**config.mk**
```make
export PLATFORM = ihp-sg13g2
export DESIGN_NAME = gcd_operand_queue
export DESIGN_NICKNAME = d
export VERILOG_FILES = /design/src/rtl/gcd_operand_queue.sv
export SDC_FILE = /design/constraint.sdc
export NUM_CORES = 1
export LEC_CHECK = 0
export ABC_AREA = 0
export ABC_CLOCK_PERIOD_IN_PS = 2000
export BUFFER_PORTS_ARGS = -buffer_cell sg13g2_buf_2
export CAP_MARGIN = 10
export CELL_PAD_IN_SITES_DETAIL_PLACEMENT = 0
export CELL_PAD_IN_SITES_GLOBAL_PLACEMENT = 2
export CORE_MARGIN = 22
export CORE_UTILIZATION = 40
export CTS_BUF_LIST = sg13g2_buf_4
export DETAILED_ROUTE_END_ITERATION = 10
export PLACE_DENSITY = 0.8
export SYNTH_ARGS = -nofsm -noshare
export SYNTH_HDL_FRONTEND = slang
export SYNTH_SLANG_ARGS = --single-unit
```
**constraint.sdc**
```tcl
create_clock -name clk -period 2 [get_ports clk]
set_clock_uncertainty 0.05 [all_clocks]
set_input_delay 0.4 -clock clk [delete_from_list [all_inputs] [get_ports clk]]
set_output_delay 0.4 -clock clk [all_outputs]
set_load 0.03 [all_outputs]
```
**src/rtl/gcd_operand_queue.sv**
```systemverilog
// gcd_operand_queue
//
// Upstream feeder for the GCD datapath/control pair. Operand pairs (a, b)
// arrive on a valid/ready interface and are buffered in a small show-ahead
// FIFO. The head pair is presented on op_a/op_b with avail, and is popped
// when the GCD control unit pulses take. Pairs where both operands are zero
// have no GCD: they are accepted, never stored, and counted in drop_cnt.
//
// Ports:
//   clk, rst      rising-edge clock, synchronous active-high reset
//   in_valid      source presents a pair on in_a/in_b
//   in_ready      queue can accept a pair this cycle (state-only, no bypass)
//   in_a, in_b    incoming operands
//   avail         head pair valid (drives GCD control avail)
//   take          one-cycle pop request from the consumer
//   op_a, op_b    head operands, zero when the queue is empty
//   count         number of stored pairs, 0..DEPTH
//   drop_cnt      saturating count of discarded zero/zero pairs
//   drop_pulse    registered one-cycle flag after a zero/zero pair is accepted
module gcd_operand_queue #(
  parameter int WIDTH = 16,
  parameter int DEPTH = 4,
  parameter int CNT_W = 8
) (
  input  logic                       clk,
  input  logic                       rst,
  input  logic                       in_valid,
  output logic                       in_ready,
  input  logic [WIDTH-1:0]           in_a,
  input  logic [WIDTH-1:0]           in_b,
  output logic                       avail,
  input  logic                       take,
  output logic [WIDTH-1:0]           op_a,
  output logic [WIDTH-1:0]           op_b,
  output logic [$clog2(DEPTH):0]     count,
  output logic [CNT_W-1:0]           drop_cnt,
  output logic                       drop_pulse
);

  localparam int PTR_W = $clog2(DEPTH);
  localparam logic [PTR_W:0]   FULL_CNT = (PTR_W + 1)'(DEPTH);
  localparam logic [PTR_W-1:0] PTR_ONE  = PTR_W'(1);
  localparam logic [PTR_W:0]   CNT_ONE  = (PTR_W + 1)'(1);

  // Increment that sticks at the all-ones value instead of wrapping.
  function automatic logic [CNT_W-1:0] sat_inc(input logic [CNT_W-1:0] v);
    if (&v) begin
      return v;
    end
    return v + CNT_W'(1);
  endfunction

  logic [WIDTH-1:0] mem_a [DEPTH];
  logic [WIDTH-1:0] mem_b [DEPTH];
  logic [PTR_W-1:0] wr_ptr;
  logic [PTR_W-1:0] rd_ptr;
  logic [PTR_W:0]   count_q;
  logic [CNT_W-1:0] drop_cnt_q;
  logic             drop_pulse_q;

  logic accept;
  logic zero_pair;
  logic push;
  logic pop;

  // Readiness depends on stored state only; a same-cycle take does not
  // free a slot for the incoming pair.
  assign in_ready  = (count_q != FULL_CNT);
  assign avail     = (count_q != '0);
  assign accept    = in_valid & in_ready;
  assign zero_pair = accept & (in_a == '0) & (in_b == '0);
  assign push      = accept & ~zero_pair;
  assign pop       = take & avail;

  assign op_a       = avail ? mem_a[rd_ptr] : '0;
  assign op_b       = avail ? mem_b[rd_ptr] : '0;
  assign count      = count_q;
  assign drop_cnt   = drop_cnt_q;
  assign drop_pulse = drop_pulse_q;

  // Storage holds data only and is not reset; pointers and count gate it.
  always_ff @(posedge clk) begin
    if (push) begin
      mem_a[wr_ptr] <= in_a;
      mem_b[wr_ptr] <= in_b;
    end
  end

  always_ff @(posedge clk) begin
    if (rst) begin
      wr_ptr       <= '0;
      rd_ptr       <= '0;
      count_q      <= '0;
      drop_cnt_q   <= '0;
      drop_pulse_q <= 1'b0;
    end else begin
      if (push) begin
        wr_ptr <= wr_ptr + PTR_ONE;
      end
      if (pop) begin
        rd_ptr <= rd_ptr + PTR_ONE;
      end
      case ({push, pop})
        2'b10:   count_q <= count_q + CNT_ONE;
        2'b01:   count_q <= count_q - CNT_ONE;
        default: count_q <= count_q;
      endcase
      if (zero_pair) begin
        drop_cnt_q <= sat_inc(drop_cnt_q);
      end
      drop_pulse_q <= zero_pair;
    end
  end

endmodule

```
* After elaboration in Yosys (flattened, before gate mapping) *
Memories as Yosys holds them, arrays and structs flattened. A register that Yosys moved wholly into a read port is not among the register bits.
Index checks and enable logic that the tools add are counted.

cells by class
  add/sub/neg operators = 5
  eq/ne operators = 4
  muxes and demuxes = 13
  bitwise logic cells = 6
  reduce and logical (&&, ||, !) cells = 6

operator list
  cell                 number
  $logic_not 16->1     2
  $mux 16              2
  $add 8x1->8 const B  1
  $mux 2               4
  $mux 8               1
  $reduce_and 8->1     1
  $pmux 3 s2           1
  $and 1x1->1          5
  $mux 1               5
  $add 2x1->2 const B  2
  $add 3x1->3 const B  1
  $ne 3x3->1 const B   1
  $reduce_bool 3->1    1
  $sub 3x1->3 const B  1
  $eq 2x1->1 const B   1
  $eq 2x2->1 const B   1
  $ne 2x2->1 const B   1
  $reduce_and 2->1     1
  $reduce_bool 2->1    1
  $not 1->1            1

word-level totals
  bits in registers = 16
  bits in writable memories = 128
  input bits = 36
  output and inout port bits = 46
  memories kept = 2

memory list
  name   words  width  read ports  clocked after memory_dff  wr ports  RTL line  source
  mem_a  4      16     1           1                         1         53        logic [WIDTH-1:0] mem_a [DEPTH];
  mem_b  4      16     1           1                         1         54        logic [WIDTH-1:0] mem_b [DEPTH];

* Logic depth before layout (Yosys ltp) *
  word-level depth = 8
  depth in mapped cells = 9
  gate-level depth less buffers = 5

* Worst setup path after synthesis *
No wires, ideal clock.

  kind = input -> register
  start = input port in_a[13]
  end = memory mem_a[1][10]
  library setup time = 0.122 ns
  data arrival time = 1.403 ns
  path slack = 0.425 ns
  stages = 9
  buffers on the path = 4
  cells stage by stage = nor4_1 and4_1 buf_8 a21o_2 buf_8 nand3b_1 buf_8 buf_16 mux2_1

on the way
  word-level cells in the longest chain between the ends = 7

RTL lines
  what                          RTL line  source
  from (decl)                   29        input logic [WIDTH-1:0] in_a,
  $logic_not 16->1              71        assign zero_pair = accept & (in_a == '0) & (in_b == '0);
  $and 1x1->1 (2 in a row)      71
  $not 1->1                     72        assign push = accept & ~zero_pair;
  $and 1x1->1                   72
  $mux 1                        83        if (push) begin
  $mux 1 (not written as such)  84        mem_a[wr_ptr] <= in_a;
  to (decl)                     53

Every way passes these cells.

==> impl_results.md <==
* Status: finished with violations
* Violated checks: max-fanout violations
* Initial Util at approximately two fifths
* Metal3 routed WL at 10000 um
* DR vias/cell at 5.54
* Post-placement worst setup slack at ~0.022 ns
* Die area at 48800 sq um
* Critical path type: flip-flop to output port
* Die Y at 221 um
* DR WL Metal4 at 106 um
* First-pass GRT wire length at 34500 um
* Slew HR at 83.9%
* Worst-Margin Slew at 0.405 ns
* Crit path buf inv count at 2
* Largest net degree at the start of global routing at 17
* Initial antenna violation count at 0
* Fillers at 1740
* Startpoint types: flip-flop
* Worst vdd ir at approximately 6.4 mV
* Total cell area at the placement stage at 14100 sq um
* Via count at 4244
* Required @ worst endpoint at 1.55 ns
* I/O pins at about 80
* Die Wd at 221 um
* FP Rows at 46
* Post-DRT Antenna Nets at 0
* Final hold vios at 0
* Max-cap violations at 0
* Clock Tree Root: buf_4
* Worst setup margin at approximately 0.16 ns
* Total track usage at under 10%
* Area Overhead vs Synth at 19.1%
* Worst-path clk slew at 0.04 ns
* Number of remaining DRC errors at 0
* CTS tree: done
* RSZ-0062 raised after global routing: false
* Final wirelength at 22500 um
* Hpwl dp at ~17000 um
* CP Data Arrival Time at 1.39 ns
* Grt ovf at 0
* Mapped Cells at 465
* Clock Sinks at between 100 and 150
* Pwr dens at 548 nW/um^2
* Final Power at 8.16 mW
* Wire length per cell at 29.4 um
* Max clock buf depth at 3
* Post-CTS sizing at 0
* Vias in the first global route at 4829
* Setup bufs post-CTS at 0
* Post-Place Cells at 703
* Fin area at 14900 sq um
* Crit path time final at 1.84 ns
* Cell leakage power at 1070 nW
* Post-synth cell types at 31
* R2r setup slk at roughly 0.34 ns
* Placer Congestion at 0.505
* Post-CTS Hold Buffers at 0
* Area of the mapped netlist at 12500 sq um
* Setup TNS at 0 ns
* Synth Register Bits at 146
* DRT Metal2 WL at 12400 um
* Worst path cell trace: buf_2 > mux4_1 > nor2b_1 > buf_2
* TritonCTS buffer count at 49
* Slowest CP cell: mux4_1
* Seq/Total Area, Yosys at 57.2%
* Top cell by count, worst path: buf_2
* Crit Path Max Fanout at 7
* Cell Count, Final, Fillers Out at 766
* Number of port buffers at 81
* Peak Freq at 544 MHz
* Tap Count at 0
* Worst hold path class: input port to flip-flop
* Clock insertion delay at the later pin of the skew report at 0.40 ns
* Yosys warnings at 1
* Critical path's top delay family: buffers and inverters
* Crit-path max cell delay at about 0.30 ns
* Pre-antenna DRT Iters at 4
* Max-fanout violation count at 1
* Final nets at 790
* Period utilisation layout at 91.9%
* H-tree lvl count at 5
* Layout cell share with drive strength beyond 1 at approximately a fifth
* Crit end category: output port
* Max Slew Vio Count at 0
* Mapped Avg Cell Area at 26.9 sq um
* Core Box Area at 30700 sq um
* Ant. Diodes at 0
* Setup violators final at 0
* Starting DRC count in detailed routing at 138
==> per-stage QoR <==
step	hold slack [ns]	util [%]
3_5_place_dp	0.258	45.9
5_1_grt	0.0722	48.5
3_3_place_gp	0.252	45.9
4_1_cts	0.0908	48.4
2_1_floorplan	0.249	-
6_report	0.105	48.5
==> cell type report <==
class,instances,area [sq um],share of cell area [%]
clock inverters,14,76.2,0.512
inverters,8,43.5,0.292
clock buffers,49,711,4.78
tie cells,146,1060,7.12
multi-input cells,277,4730,31.7
flip-flops and latches,146,7160,48.1
repair buffers,126,1120,7.51
==> layout by cell type, fill, tap and decap left out, types with 5 or more instances in the layout <==
cell,count
and4_1,5
mux2_1,128
nand2_1,5
o21ai_1,7
buf_2,100
buf_1,23
nor2b_1,37
nor4_1,8
mux4_1,32
nor2_1,13
inv_1,22
buf_4,52
a21oi_1,10
dfrbpq_1,144
tiehi,146
==> per-layer routing <==
metal | up-vias | GRT usage [%] | share of wire, %
Metal1 | 2283 | - | -
Metal2 | 1942 | 15.7 | 55
Metal3 | 19 | 10.0 | 44
Metal4 | 0 | 0 | 0.47
Metal5 | - | 0 | 0
==> worst paths after layout <==
| check | depth (start not counted) | start | endpoint |
|---|---|---|---|
| min | 2 | rst | drop_pulse |
| max | 4 | flip-flop | op_b[0] |
| max reg2reg | 6 | count[1] | mem_b[2][7] |
| min reg2reg | 2 | drop_cnt[7] | drop_cnt[7] |
==> where the power goes <==
| group | switching [mW] | internal (mW) | total, mW |
|---|---|---|---|
| registers | 0.277 | 4.99 | 5.27 |
| clock network | 0.768 | 0.915 | 1.68 |
| logic | 0.454 | 0.756 | 1.21 |
==> sequential cells by signal (all words and copies together), names as in the netlist, named ones only <==
name,count
mem_a,64
mem_b,64
drop_cnt,8
count,3
rd_ptr,2
wr_ptr,2
drop_pulse,1
==> cells in the mapped netlist (all sizes together) <==
master | number | share of area, %
nor2 | 13 | 0.75
and4 | 5 | 0.58
a21oi | 10 | 0.73
a21o | 2 | 0.22
xor2 | 2 | 0.23
or2 | 1 | 0.073
buf | 33 | 4.6
inv | 8 | 0.35
and3 | 1 | 0.10
nand3 | 3 | 0.22
nand3b | 2 | 0.20
tiehi | 1 | 0.058
nand4 | 3 | 0.26
nand2 | 5 | 0.29
dfrbpq | 146 | 57
xnor2 | 3 | 0.35
o21ai | 7 | 0.51
or3 | 2 | 0.20
and2 | 1 | 0.073
nor4 | 8 | 0.70
mux4 | 32 | 9.8
nand2b | 3 | 0.22
nor3 | 6 | 0.61
mux2 | 131 | 19
nor2b | 37 | 2.7
==> worst reg2reg max path: stages (launching register included) <==
cell	delay, ns
dfrbpq_1	0.26
nor2_1	0.11
a21o_1	0.16
a21o_2	0.17
nor3_2	0.33
buf_2	0.26
mux2_1	0.19
==> cells by family (layout without fill, tap and decap cells) <==
logic type             after synthesis  in the layout  share of synthesized area [%]
other                                1            146                         0.0580
flip-flops                         146            146                           57.2
AND/OR/NAND/NOR                     90             90                           6.97
XOR/XNOR                             5              5                          0.580
AO/OA/AOI/OAI                       19             19                           1.45
multiplexers                       163            163                           28.8
buffers and inverters               41            197                           4.93
No activity file was read; power rests on OpenSTA's default activity.
